File: src/rtl/bootrom_arbiter.sv
// bootrom_arbiter
//   Shares the single-port boot ROM (512 x 32, registered output, 1-cycle
//   latency) between the CPU instruction-fetch port (I) and the data-load
//   port (D). It arbitrates grants, drives the ROM word address, routes the
//   ROM data back to the port that was granted, and answers D-port writes
//   with a fault.
//
//   Ports
//     clk, reset_n          system clock, async active-low reset
//     i_req/i_addr          fetch request; i_ack grant, i_done/i_rddata response
//     d_req/d_wr/d_addr     data request; d_ack grant, d_done/d_rddata/d_err
//     rom_addr              ROM word address (combinational from the grant)
//     rom_rddata            ROM registered output
//
//   Build option
//     BOOTROM_ARB_RR_EN     defined: round-robin between I and D when both
//                           request. Undefined: D has priority, and I is
//                           granted after MAX_BURST consecutive D grants.
//
//   Owner tag (which response is due next cycle)
//     state     | meaning
//     OWN_NONE  | nothing granted last cycle, no done
//     OWN_I     | I read granted, i_done with ROM data
//     OWN_D     | D read granted, d_done with ROM data
//     OWN_DW    | D write granted, d_done with d_err and zero data

module bootrom_arbiter #(
    parameter logic [31:0] BASE_ADDR = 32'h0000_0000,
    parameter int unsigned MAX_BURST = 4
) (
    input  logic        clk,
    input  logic        reset_n,
    input  logic        i_req,
    input  logic [31:0] i_addr,
    output logic        i_ack,
    output logic        i_done,
    output logic [31:0] i_rddata,
    input  logic        d_req,
    input  logic        d_wr,
    input  logic [31:0] d_addr,
    output logic        d_ack,
    output logic        d_done,
    output logic [31:0] d_rddata,
    output logic        d_err,
    output logic [8:0]  rom_addr,
    input  logic [31:0] rom_rddata
);

    typedef enum logic [1:0] {
        OWN_NONE = 2'd0,
        OWN_I    = 2'd1,
        OWN_D    = 2'd2,
        OWN_DW   = 2'd3
    } owner_e;

    localparam logic [3:0] BURST_LIMIT = 4'(MAX_BURST);

    owner_e     owner_q, owner_d;
    logic [3:0] burst_q, burst_d;
    logic       rr_q, rr_d;          // 1: pointer names D, 0: names I
    logic [8:0] rom_addr_q, rom_addr_d;
    logic       grant_i, grant_d;

    always_ff @(posedge clk or negedge reset_n) begin
        if (!reset_n) begin
            owner_q    <= OWN_NONE;
            burst_q    <= '0;
            rr_q       <= 1'b1;
            rom_addr_q <= '0;
        end else begin
            owner_q    <= owner_d;
            burst_q    <= burst_d;
            rr_q       <= rr_d;
            rom_addr_q <= rom_addr_d;
        end
    end

    always_comb begin
        grant_i = 1'b0;
        grant_d = 1'b0;
        rr_d    = rr_q;
        burst_d = burst_q;

        // Acks are combinational, so they are gated by reset_n to keep every
        // output at 0 while reset is held.
        if (reset_n) begin
            if (i_req && d_req) begin
`ifdef BOOTROM_ARB_RR_EN
                if (rr_q) begin
                    grant_d = 1'b1;
                end else begin
                    grant_i = 1'b1;
                end
                rr_d = ~rr_q;
`else
                if (burst_q == BURST_LIMIT) begin
                    grant_i = 1'b1;
                end else begin
                    grant_d = 1'b1;
                end
`endif
            end else begin
                grant_i = i_req;
                grant_d = d_req;
            end
        end

`ifdef BOOTROM_ARB_RR_EN
        burst_d = '0;
`else
        // Counts D grants made while I is kept waiting; any gap in i_req or
        // any I grant restarts the count.
        if (grant_d && i_req) begin
            burst_d = (burst_q == BURST_LIMIT) ? burst_q : burst_q + 4'd1;
        end else begin
            burst_d = '0;
        end
`endif

        owner_d = OWN_NONE;
        if (grant_i) begin
            owner_d = OWN_I;
        end else if (grant_d) begin
            owner_d = d_wr ? OWN_DW : OWN_D;
        end

        // The ROM is read every cycle; without a grant the address holds.
        rom_addr_d = rom_addr_q;
        if (grant_i) begin
            rom_addr_d = i_addr[10:2];
        end else if (grant_d) begin
            rom_addr_d = d_addr[10:2];
        end
    end

    assign i_ack    = grant_i;
    assign d_ack    = grant_d;
    assign rom_addr = rom_addr_d;

    assign i_done   = (owner_q == OWN_I);
    assign i_rddata = (owner_q == OWN_I) ? rom_rddata : 32'h0;
    assign d_done   = (owner_q == OWN_D) || (owner_q == OWN_DW);
    assign d_err    = (owner_q == OWN_DW);
    assign d_rddata = (owner_q == OWN_D) ? rom_rddata : 32'h0;

    // Accesses outside the ROM window alias into it and are answered
    // normally, so the window compare and the byte-offset bits feed nothing.
    logic unused_addr_bits;
    assign unused_addr_bits = (i_addr[31:11] == BASE_ADDR[31:11])
                            ^ (d_addr[31:11] == BASE_ADDR[31:11])
                            ^ (^i_addr[1:0]) ^ (^d_addr[1:0])
                            ^ (^BASE_ADDR[10:0]);

`ifdef BOOTROM_ARB_RR_EN
    logic unused_burst;
    assign unused_burst = (^burst_q) ^ (^BURST_LIMIT);
`endif

endmodule

File: config.mk
export PLATFORM = asap7
export DESIGN_NAME = bootrom_arbiter
export DESIGN_NICKNAME = d
export VERILOG_FILES = /design/src/rtl/bootrom_arbiter.sv
export SDC_FILE = /design/constraint.sdc
export NUM_CORES = 1
export LEC_CHECK = 0
export BUFFER_PORTS_ARGS = -buffer_cell BUFx2_ASAP7_75t_R
export CAP_MARGIN = 20
export CORE_ASPECT_RATIO = 1.25
export CORE_MARGIN = 1
export CORE_UTILIZATION = 34
export CORNER = BC
export CTS_CLUSTER_DIAMETER = 30
export DETAILED_ROUTE_END_ITERATION = 8
export MAX_ROUTING_LAYER = M5
export PLACE_DENSITY_LB_ADDON = 0.05
export RECOVER_POWER = 25
export REMOVE_ABC_BUFFERS = 1
export SYNTH_ARGS = -nofsm -noshare
export SYNTH_HDL_FRONTEND = slang
export SYNTH_SLANG_ARGS = --single-unit
File: constraint.sdc
# times in ps, capacitances in fF
create_clock -name clk -period 260 [get_ports clk]
set_input_delay 39 -clock clk [delete_from_list [all_inputs] [get_ports clk]]
set_output_delay 39 -clock clk [all_outputs]
set_load 10 [all_outputs]
==> run_results.csv, run 1 <==
group,metric,value,unit
global_route,grt_max_degree,35,
routing,vias,1944,
critical_path,critPathBufInv,1,
synth,syn_inst,138,
run_status,outcome,"completed",
cts,clock_sinks,15,
timing,fmax,3.95,GHz
power_and_ir_drop,p_per_area,10900,nW/µm²
cts,cts_buffers,3,
synth,synth_top_cells_by_count,"AND3x1 (67), DFFASRHQNx1 (15), INVx1 (15)",
floorplan,fp-row-count,29,
cells_and_area,layout-drive-gt1-share,58.7,%
timing,worstMarginPinSlew,61.9,ps
timing,tns,0,ps
routing,drt_first_pass_iters,2,
timing,hold_viol,0,
floorplan,core_area,49.5,µm²
cts,insertion_delay,32,ps
synth,synth_area,17.2,µm²
floorplan,die_w,8.36,µm
worst_hold_path,hp-class,"in -> async",
cells_and_area,fin_area,29.0,µm²
critical_path,slowest_stage,"DFFASRHQNx1",
synth,synth_most_common_cell,"AND3x1",
power_and_ir_drop,peakVddDrop,0.00214,V
cells_and_area,regArea,5.69,µm²
placed_design,globalplace.congestion,0.573,
cts,tritoncts,"done",
cts,hold_buffers,0,
floorplan,start_util,34.7,%
synth,synth_largest_area_cell,"AND3x1",
floorplan,fp.dieArea,83.1,µm²
global_route,grt_pass1_wl,827,µm
timing,timing.final.crit_period,253,ps
routing,drc,0,
routing,avgViaCountPerCell,5.70,
routing,drt-total-wl,546,µm
floorplan,die_h,9.95,µm
timing,rsz0062_at_grt,"false",
critical_path,crit_family,"simple AND/OR/NAND/NOR gates",
critical_path,crit_path_max_fanout,15,
cts,htreeDepth,1,
critical_path,start_kind,"flop",
placed_design,placed_area,28.3,µm²
critical_path,arrival,214,ps
global_route,grt_pass1_vias,1851,
placed_design,dpl.hpwl,440,µm
synth,synth_ff_type,"DFFASRHQNx1",
cells_and_area,syn_to_final_growth,69.0,%
cts,clk_pin_slew,23,ps
synth,ys_seq_elements,15,
timing,fin_crit_sh,97.5,%
timing,finalClockSkew,1.31,ps
timing,slew-limit-headroom,80.7,%
power_and_ir_drop,power.leakage,16.4,nW
power_and_ir_drop,power.switching,164,µW
cells_and_area,multi_input_area,9.46,µm²
routing,initialDrtViolationCount,21,
synth,synthDistinctLibCells,21,
power_and_ir_drop,p_seq_share,23.7,%
synth,ys_warn_count,1,
timing,setup_viol,0,
run,cap_viol_max_count,0,
cells_and_area,antennaDiodeCount,0,
critical_path,critical_path_required,221,ps
cts,cts_root_buffer,"BUFx2",
critical_path,max_stage_delay,46,ps
routing,ant_nets,0,
routing,wl_per_cell,1.60,µm
timing,timing.final.max_slew_violations,0,
global_route,gr-total-overflow,0,
cells_and_area,final_nets,385,
synth,async_flop_share,100,%
global_route,gr-usage-all-layers,9.91,%
critical_path,endpoint_kind,"output pin",
synth,ys_seq_area_share,33.1,%
critical_path,crit_path_cell_trace,"AND2x4, AND5x2, NOR2x2, AO222x2, BUFx2",
placed_design,io_buffers,132,
cells_and_area,fill_cells,310,
power_and_ir_drop,switching_share,51.8,%
power_and_ir_drop,p_int,152,µW
cts,cts_buffer_depth,2,
critical_path,worstSetupPathType,"reg -> out",
power_and_ir_drop,p_comb_share,60.5,%
power_and_ir_drop,p_clk_share,15.8,%
synth,synth_top_area_share,34.1,%
synth,syn_avg_cell_area,0.124,µm²
synth,synthTopCellsByArea,"AND3x1 (34%), DFFASRHQNx1 (33%), AO222x2 (8.1%)",
floorplan,num_io_pins,179,
[power groups by stage]
stage | Clock, mW | Sequential (mW) | Combinational (mW)
2_1_floorplan | 0 | 0.0823 | 0.126
3_3_place_gp | 0 | 0.0769 | 0.188
3_5_place_dp | 0 | 0.0770 | 0.188
4_1_cts | 0.0498 | 0.0751 | 0.188
5_1_grt | 0.0530 | 0.0754 | 0.196
6_report | 0.0499 | 0.0750 | 0.191
[path summary, 6_finish.rpt]
path | startpoint | end | slack, ps | cells after the start
max in group asynchronous | reset_n | burst_q[2] | 217 | 2
hold / removal | reset_n | rom_addr_q[7] | 2 | 1
hold reg to reg | rom_addr_q[0] | rom_addr_q[0] | 51 | 2
setup / recovery | burst_q[0] | rom_addr[4] | 7 | 5
min in group clk | d_wr | owner_q[0] | 16 | 2
setup reg to reg | burst_q[0] | rom_addr_q[0] | 95 | 5
[sequential cells by signal, summed over array words and instances (netlist names)]
register	count
owner_q	2
rom_addr_q	9
burst_q	4
[through the flow]
step           power, mW  std cells  utilization (%)  hold slack (ps)  setup slack (ps)
3_3_place_gp       0.265        333             57.2             43.8              32.1
3_5_place_dp       0.265        333             57.2             43.9              32.1
4_1_cts            0.313        338             58.0             2.39             0.549
6_report           0.316        341             58.7             1.61              6.53
2_1_floorplan      0.208        137                -             22.1             -54.9
5_1_grt            0.324        341             58.7             1.20             0.785
[worst reg2reg max path, stage delays in order (launching register included)]
cell         delay (ps)
DFFASRHQNx1          46
AND2x4               17
AND5x2               31
NOR2x2               21
BUFx3                24
AOI221x1             13
[final cells by class]
type	count	area share, %
Clock buffer	3	0.753
Clock inverter	1	0.301
Inverter	15	2.26
Multi-Input combinational cell	92	32.6
Sequential cell	15	19.6
Tap cell	58	5.83
Tie cell	15	2.26
Timing Repair Buffer	142	36.4
[logic make-up (layout without fill, tap and decap cells)]
group / after synthesis / after routing / synth area share [%]
and+or+nand+nor: 77 / 77 / 41.5
buffers and inverters: 30 / 161 / 11.5
DFF: 15 / 15 / 33.1
AOI/OAI and AO/OA: 13 / 13 / 11.7
xor gates and xnor gates: 2 / 2 / 1.87
other: 1 / 15 / 0.255
[metal layers]
| metal | GRT usage (%) | part of all wire [%] | up-vias | wire length, µm |
|---|---|---|---|---|
| M1 | - | - | 769 | - |
| M2 | 17.6 | 36 | 955 | 197 |
| M3 | 13.1 | 40 | 169 | 216 |
| M4 | 2.91 | 16 | 51 | 87 |
| M5 | 4.08 | 8.2 | 0 | 45 |
| M6 | - | 0 | 0 | 0 |
| M7 | - | 0 | - | 0 |
[placed cells by master (no fill, tap or decap), drive strengths merged, types with 2 or more instances in the layout]
cell type and instances:
DFFASRHQN 15, XOR2 2, AND3 67, NOR2 2, TIEHI 15, INV 16
AND2 4, BUF 145, OA21 2, AO222 8
[timing repair]
action | CTS | global route
setup endpoints to repair | 8 | 8
setup buffers | 1 | 3
resized for setup | 0 | 8
Power figures use the tool's default switching activity.
==> inputs of run 2 (changes only) <==
--- a/config.mk
+++ b/config.mk
@@ -13,6 +13,7 @@
 export CORNER = BC
 export CTS_CLUSTER_DIAMETER = 30
 export DETAILED_ROUTE_END_ITERATION = 8
+export HOLD_SLACK_MARGIN = 2.0
 export MAX_ROUTING_LAYER = M5
 export PLACE_DENSITY_LB_ADDON = 0.05
 export RECOVER_POWER = 25
==> run_results.csv, run 2 (synthesized netlist as in run 1, its figures left out) <==
group,metric,value,unit
cells_and_area,layout-drive-gt1-share,58.8,%
floorplan,die_h,9.95,µm
routing,vias,1948,
cells_and_area,final_nets,386,
placed_design,globalplace.congestion,0.573,
critical_path,worstSetupPathType,"reg -> out",
critical_path,critical_path_required,221,ps
cells_and_area,syn_to_final_growth,69.4,%
critical_path,arrival,214,ps
cts,cts_buffers,3,
floorplan,die_w,8.36,µm
cts,cts_root_buffer,"BUFx2",
timing,timing.final.max_slew_violations,0,
power_and_ir_drop,finalPower,316,µW
floorplan,num_io_pins,179,
routing,drt_first_pass_iters,3,
cts,htreeDepth,1,
cts,clock_sinks,15,
critical_path,endpoint_kind,"output pin",
cells_and_area,top_regs,"rom_addr_q (9), burst_q (4), owner_q (2)",
routing,drc,0,
cells_and_area,largest_reg_flops,9,
routing,m3_length,213,µm
timing,timing.final.crit_period,253,ps
routing,drt-total-wl,546,µm
routing,wl_m4,83,µm
placed_design,io_buffers,132,
worst_hold_path,hp-class,"in -> async",
routing,wl_m2,203,µm
cells_and_area,layout_common_cells,"BUFx2 (131), AND3x1 (67)",
timing,fmax,3.95,GHz
cts,insertion_delay,32,ps
routing,initialDrtViolationCount,21,
floorplan,core_area,49.5,µm²
cells_and_area,regMostFlops,"rom_addr_q",
floorplan,start_util,34.7,%
routing,wl_per_cell,1.60,µm
floorplan,fp.dieArea,83.1,µm²
timing,setup_viol,0,
run_status,outcome,"completed",
cells_and_area,utilization,58.8,%
timing,finalClockSkew,1.31,ps
global_route,grt_max_degree,35,
floorplan,fp-row-count,29,
global_route,gr-total-overflow,0,
global_route,grt_pass1_vias,1851,
timing,rsz0062_at_grt,"false",
critical_path,crit_path_max_fanout,15,
timing,slew-limit-headroom,80.8,%
timing,timing.hold.ws,12.9,ps
cts,tritoncts,"done",
timing,worstMarginPinSlew,61.5,ps
global_route,grt_pass1_wl,827,µm
cts,cts_buffer_depth,2,
timing,fin_crit_sh,97.5,%
run,cap_viol_max_count,0,
global_route,gr-usage-all-layers,9.91,%
placed_design,dpl.hpwl,440,µm
critical_path,start_kind,"flop",
cts,clk_pin_slew,23,ps
cells_and_area,final_common_cell,"BUFx2",
timing,hold_viol,0,
power_and_ir_drop,power.leakage,16.4,nW
routing,avgViaCountPerCell,5.70,
routing,ant_nets,0,
power_and_ir_drop,peakVddDrop,0.00214,V
power_and_ir_drop,p_per_area,10900,nW/µm²
cells_and_area,antennaDiodeCount,0,
-- run 2: changes by cell type in the layout (fill, tap and decap cells not counted) --
cell	change
BUFx2	+1
-- run 2: report_power, final --
part	internal, mW	switching (mW)
clock network	0.0181	0.0318
registers	0.0722	0.00280
logic	0.0622	0.129
total	0.153	0.164
-- run 2: stage by stage --
| stage | setup TNS (ps) | setup WS (ps) | area (µm²) | std cells |
|---|---|---|---|---|
| after detailed placement | 0 | 32.1 | 28.3 | 333 |
| after global placement | 0 | 32.1 | 28.3 | 333 |
| after global routing | 0 | 0.785 | 29.1 | 342 |
| after floorplan | -2466 | -54.9 | 16.5 | 137 |
| final | 0 | 6.53 | 29.1 | 342 |
| after CTS | 0 | 0.549 | 28.7 | 338 |
-- run 2: routing by layer --
metal / track usage, % / vias up / part of all wire (%)
M1: - / 771 / -
M2: 17.6 / 962 / 37
M3: 13.1 / 164 / 39
M4: 2.91 / 51 / 15
M5: 4.08 / 0 / 8.2
M6: - / 0 / 0
M7: - / - / 0
-- run 2: critical path: stages, from the launching register on --
cell	delay (ps)
DFFASRHQNx1	46
AND2x4	17
AND5x2	31
NOR2x2	21
AO222x2	37
BUFx2	26
-- run 2: layout make-up --
class | instances | area [µm²]
Multi-Input combinational cell | 92 | 9.46
Timing Repair Buffer | 143 | 10.6
Tap cell | 58 | 1.69
Inverter | 15 | 0.656
Fill cell | 311 | 20.4
Tie cell | 15 | 0.656
Clock inverter | 1 | 0.0875
Sequential cell | 15 | 5.69
Clock buffer | 3 | 0.219
-- run 2: final timing paths --
kind	cells after the start	to	slack, ps	start
max in group asynchronous	3	burst_q[2]	205	reset_n
setup / recovery	5	rom_addr[4]	7	burst_q[0]
hold / removal	2	rom_addr_q[7]	13	reset_n
min in group clk	2	owner_q[0]	16	d_wr
hold reg to reg	2	rom_addr_q[0]	51	rom_addr_q[0]
setup reg to reg	5	rom_addr_q[0]	95	burst_q[0]
-- run 2: timing repair --
| item | CTS | global route |
|---|---|---|
| cloned | 0 | 0 |
| resized for setup | 0 | 8 |
| setup endpoints to repair | 8 | 8 |
| endpoints found under the hold margin | 0 | 5 |
| pin swaps | 0 | 0 |
| setup buffers | 1 | 3 |
| hold buffers | 0 | 1 |
==> inputs of run 3 (changes only) <==
--- a/config.mk
+++ b/config.mk
@@ -7,9 +7,8 @@
 export LEC_CHECK = 0
 export BUFFER_PORTS_ARGS = -buffer_cell BUFx2_ASAP7_75t_R
 export CAP_MARGIN = 20
-export CORE_ASPECT_RATIO = 1.25
 export CORE_MARGIN = 1
-export CORE_UTILIZATION = 34
+export CORE_UTILIZATION = 30
 export CORNER = BC
 export CTS_CLUSTER_DIAMETER = 30
 export DETAILED_ROUTE_END_ITERATION = 8
==> constraint.sdc (replaced) <==
# times in ps, capacitances in fF
create_clock -name clk -period 210 [get_ports clk]
set_input_delay 31.5 -clock clk [delete_from_list [all_inputs] [get_ports clk]]
set_output_delay 31.5 -clock clk [all_outputs]
set_load 10 [all_outputs]
==> run_results.csv, run 3 (synthesized netlist as in run 1, its figures left out) <==
group,metric,value,unit
global_route,use_m2,14.6,%
global_route,grt_pass1_vias,1951,
cells_and_area,final_common_cell,"BUFx2",
critical_path,rrSetupSlack,36,ps
placed_design,place_worst_setup_slack,3.63,ps
timing,fin_crit_sh,110,%
cts,cts_root_buffer,"BUFx2",
routing,wl_m2,195,µm
worst_hold_path,hp-class,"in -> async",
timing,timing.hold.ws,6.06,ps
cells_and_area,utilization,56.6,%
routing,drt-total-wl,614,µm
routing,drt_first_pass_iters,2,
floorplan,fp-row-count,27,
global_route,gr-usage-all-layers,10.2,%
power_and_ir_drop,p_per_area,13400,nW/µm²
run,cap_viol_max_count,0,
run_status,violations,"negative setup slack",
floorplan,die_w,9.57,µm
cells_and_area,syn_to_final_growth,80.3,%
cells_and_area,layout-drive-gt1-share,60.5,%
cts,clk_pin_slew,19,ps
timing,setup_viol,10,
cts,cts_buffers,3,
timing,finalClockSkew,1.98,ps
global_route,grt_max_degree,35,
floorplan,num_io_pins,179,
critical_path,endpoint_kind,"output pin",
power_and_ir_drop,power.leakage,18.4,nW
placed_design,placed_cells,333,
cells_and_area,largest_reg_flops,9,
timing,fmax,4.34,GHz
cells_and_area,fin_area,31.0,µm²
cells_and_area,regMostFlops,"rom_addr_q",
floorplan,start_util,31.4,%
routing,avgViaCountPerCell,5.97,
timing,worst_slack,-20.2,ps
global_route,grt_pass1_wl,910,µm
routing,ant_nets,0,
routing,m3_length,247,µm
global_route,m4_usage,4.64,%
cts,cts_buffer_depth,2,
cts,insertion_delay,31,ps
power_and_ir_drop,peakVddDrop,0.00233,V
global_route,m3_usage,14.0,%
cells_and_area,final_nets,396,
floorplan,fp.dieArea,91.5,µm²
timing,timing.final.max_slew_violations,0,
routing,wl_m4,81,µm
placed_design,io_buffers,132,
routing,drc,0,
critical_path,worstSetupPathType,"reg -> out",
global_route,top_usage_layer,"M2",
cells_and_area,top_regs,"rom_addr_q (9), burst_q (4), owner_q (2)",
timing,hold_viol,0,
cells_and_area,finalNonFillerCells,348,
cts,tritoncts,"done",
placed_design,globalplace.congestion,0.573,
cts,clock_sinks,15,
critical_path,critical_path_required,179,ps
run_status,outcome,"complete, but fails checks",
placed_design,placed_area,28.6,µm²
cts,htreeDepth,1,
critical_path,start_kind,"flop",
timing,slew-limit-headroom,79.2,%
floorplan,die_h,9.57,µm
timing,timing.final.crit_period,230,ps
timing,rsz0062_at_grt,"true",
cells_and_area,layout_common_cells,"BUFx2 (121), AND3x1 (67), BUFx3 (20)",
critical_path,arrival,199,ps
routing,vias,2076,
timing,tns,-174,ps
routing,wl_per_cell,1.76,µm
critical_path,crit_path_max_fanout,5,
routing,initialDrtViolationCount,24,
global_route,gr-total-overflow,0,
timing,worstMarginPinSlew,66.5,ps
floorplan,core_area,54.7,µm²
cells_and_area,antennaDiodeCount,0,
placed_design,dpl.hpwl,471,µm
power_and_ir_drop,finalPower,414,µW
[run 3: cell types whose count changed in the layout (fill, tap and decap cells not counted), moves of 2 or more]
cell	change
BUFx6f	+11
BUFx2	-10
BUFx3	+5
BUFx4f	+2
[run 3: worst max-delay path, stage by stage (launching register included)]
cell and delay [ps]:
DFFASRHQNx1 47, AND2x4 19, AND5x2 21, OA21x2 26, AO222x2 35, BUFx6f 18
[run 3: worst paths after layout]
kind	start	to	cells past startpoint
min in group clk	d_wr	owner_q[0]	2
hold reg to reg	rom_addr_q[0]	rom_addr_q[0]	2
setup / recovery	burst_q[1]	rom_addr[6]	5
hold / removal	reset_n	burst_q[3]	2
max in group asynchronous	reset_n	rom_addr_q[6]	3
setup reg to reg	burst_q[0]	rom_addr_q[2]	5
[run 3: report_power, final]
group	internal, mW	switching [mW]
registers	0.0896	0.00345
clock network	0.0254	0.0335
logic	0.0962	0.166
[run 3: final cells by class]
class / count / area [µm²]
fill: 334 / 23.8
timing repair buffer: 151 / 12.4
multi-input combinational: 94 / 9.71
sequential: 15 / 5.69
tap: 54 / 1.57
inverter: 15 / 0.671
tie: 15 / 0.656
clock buffer: 4 / 0.292
[run 3: what timing repair did]
action,in CTS,in global routing
setup endpoints to repair,35,31
setup buffers,5,3
resized for setup,33,10
endpoints found under the hold margin,2,0
cloned,2,0
pin swaps,12,5
hold buffers,1,0
[run 3: metal layers]
| layer | part of all wire (%) | vias up |
|---|---|---|
| M5 | 15 | 0 |
| M1 | - | 794 |
| M4 | 13 | 90 |
| M7 | 0 | - |
| M3 | 40 | 178 |
| M6 | 0 | 0 |
| M2 | 32 | 1014 |
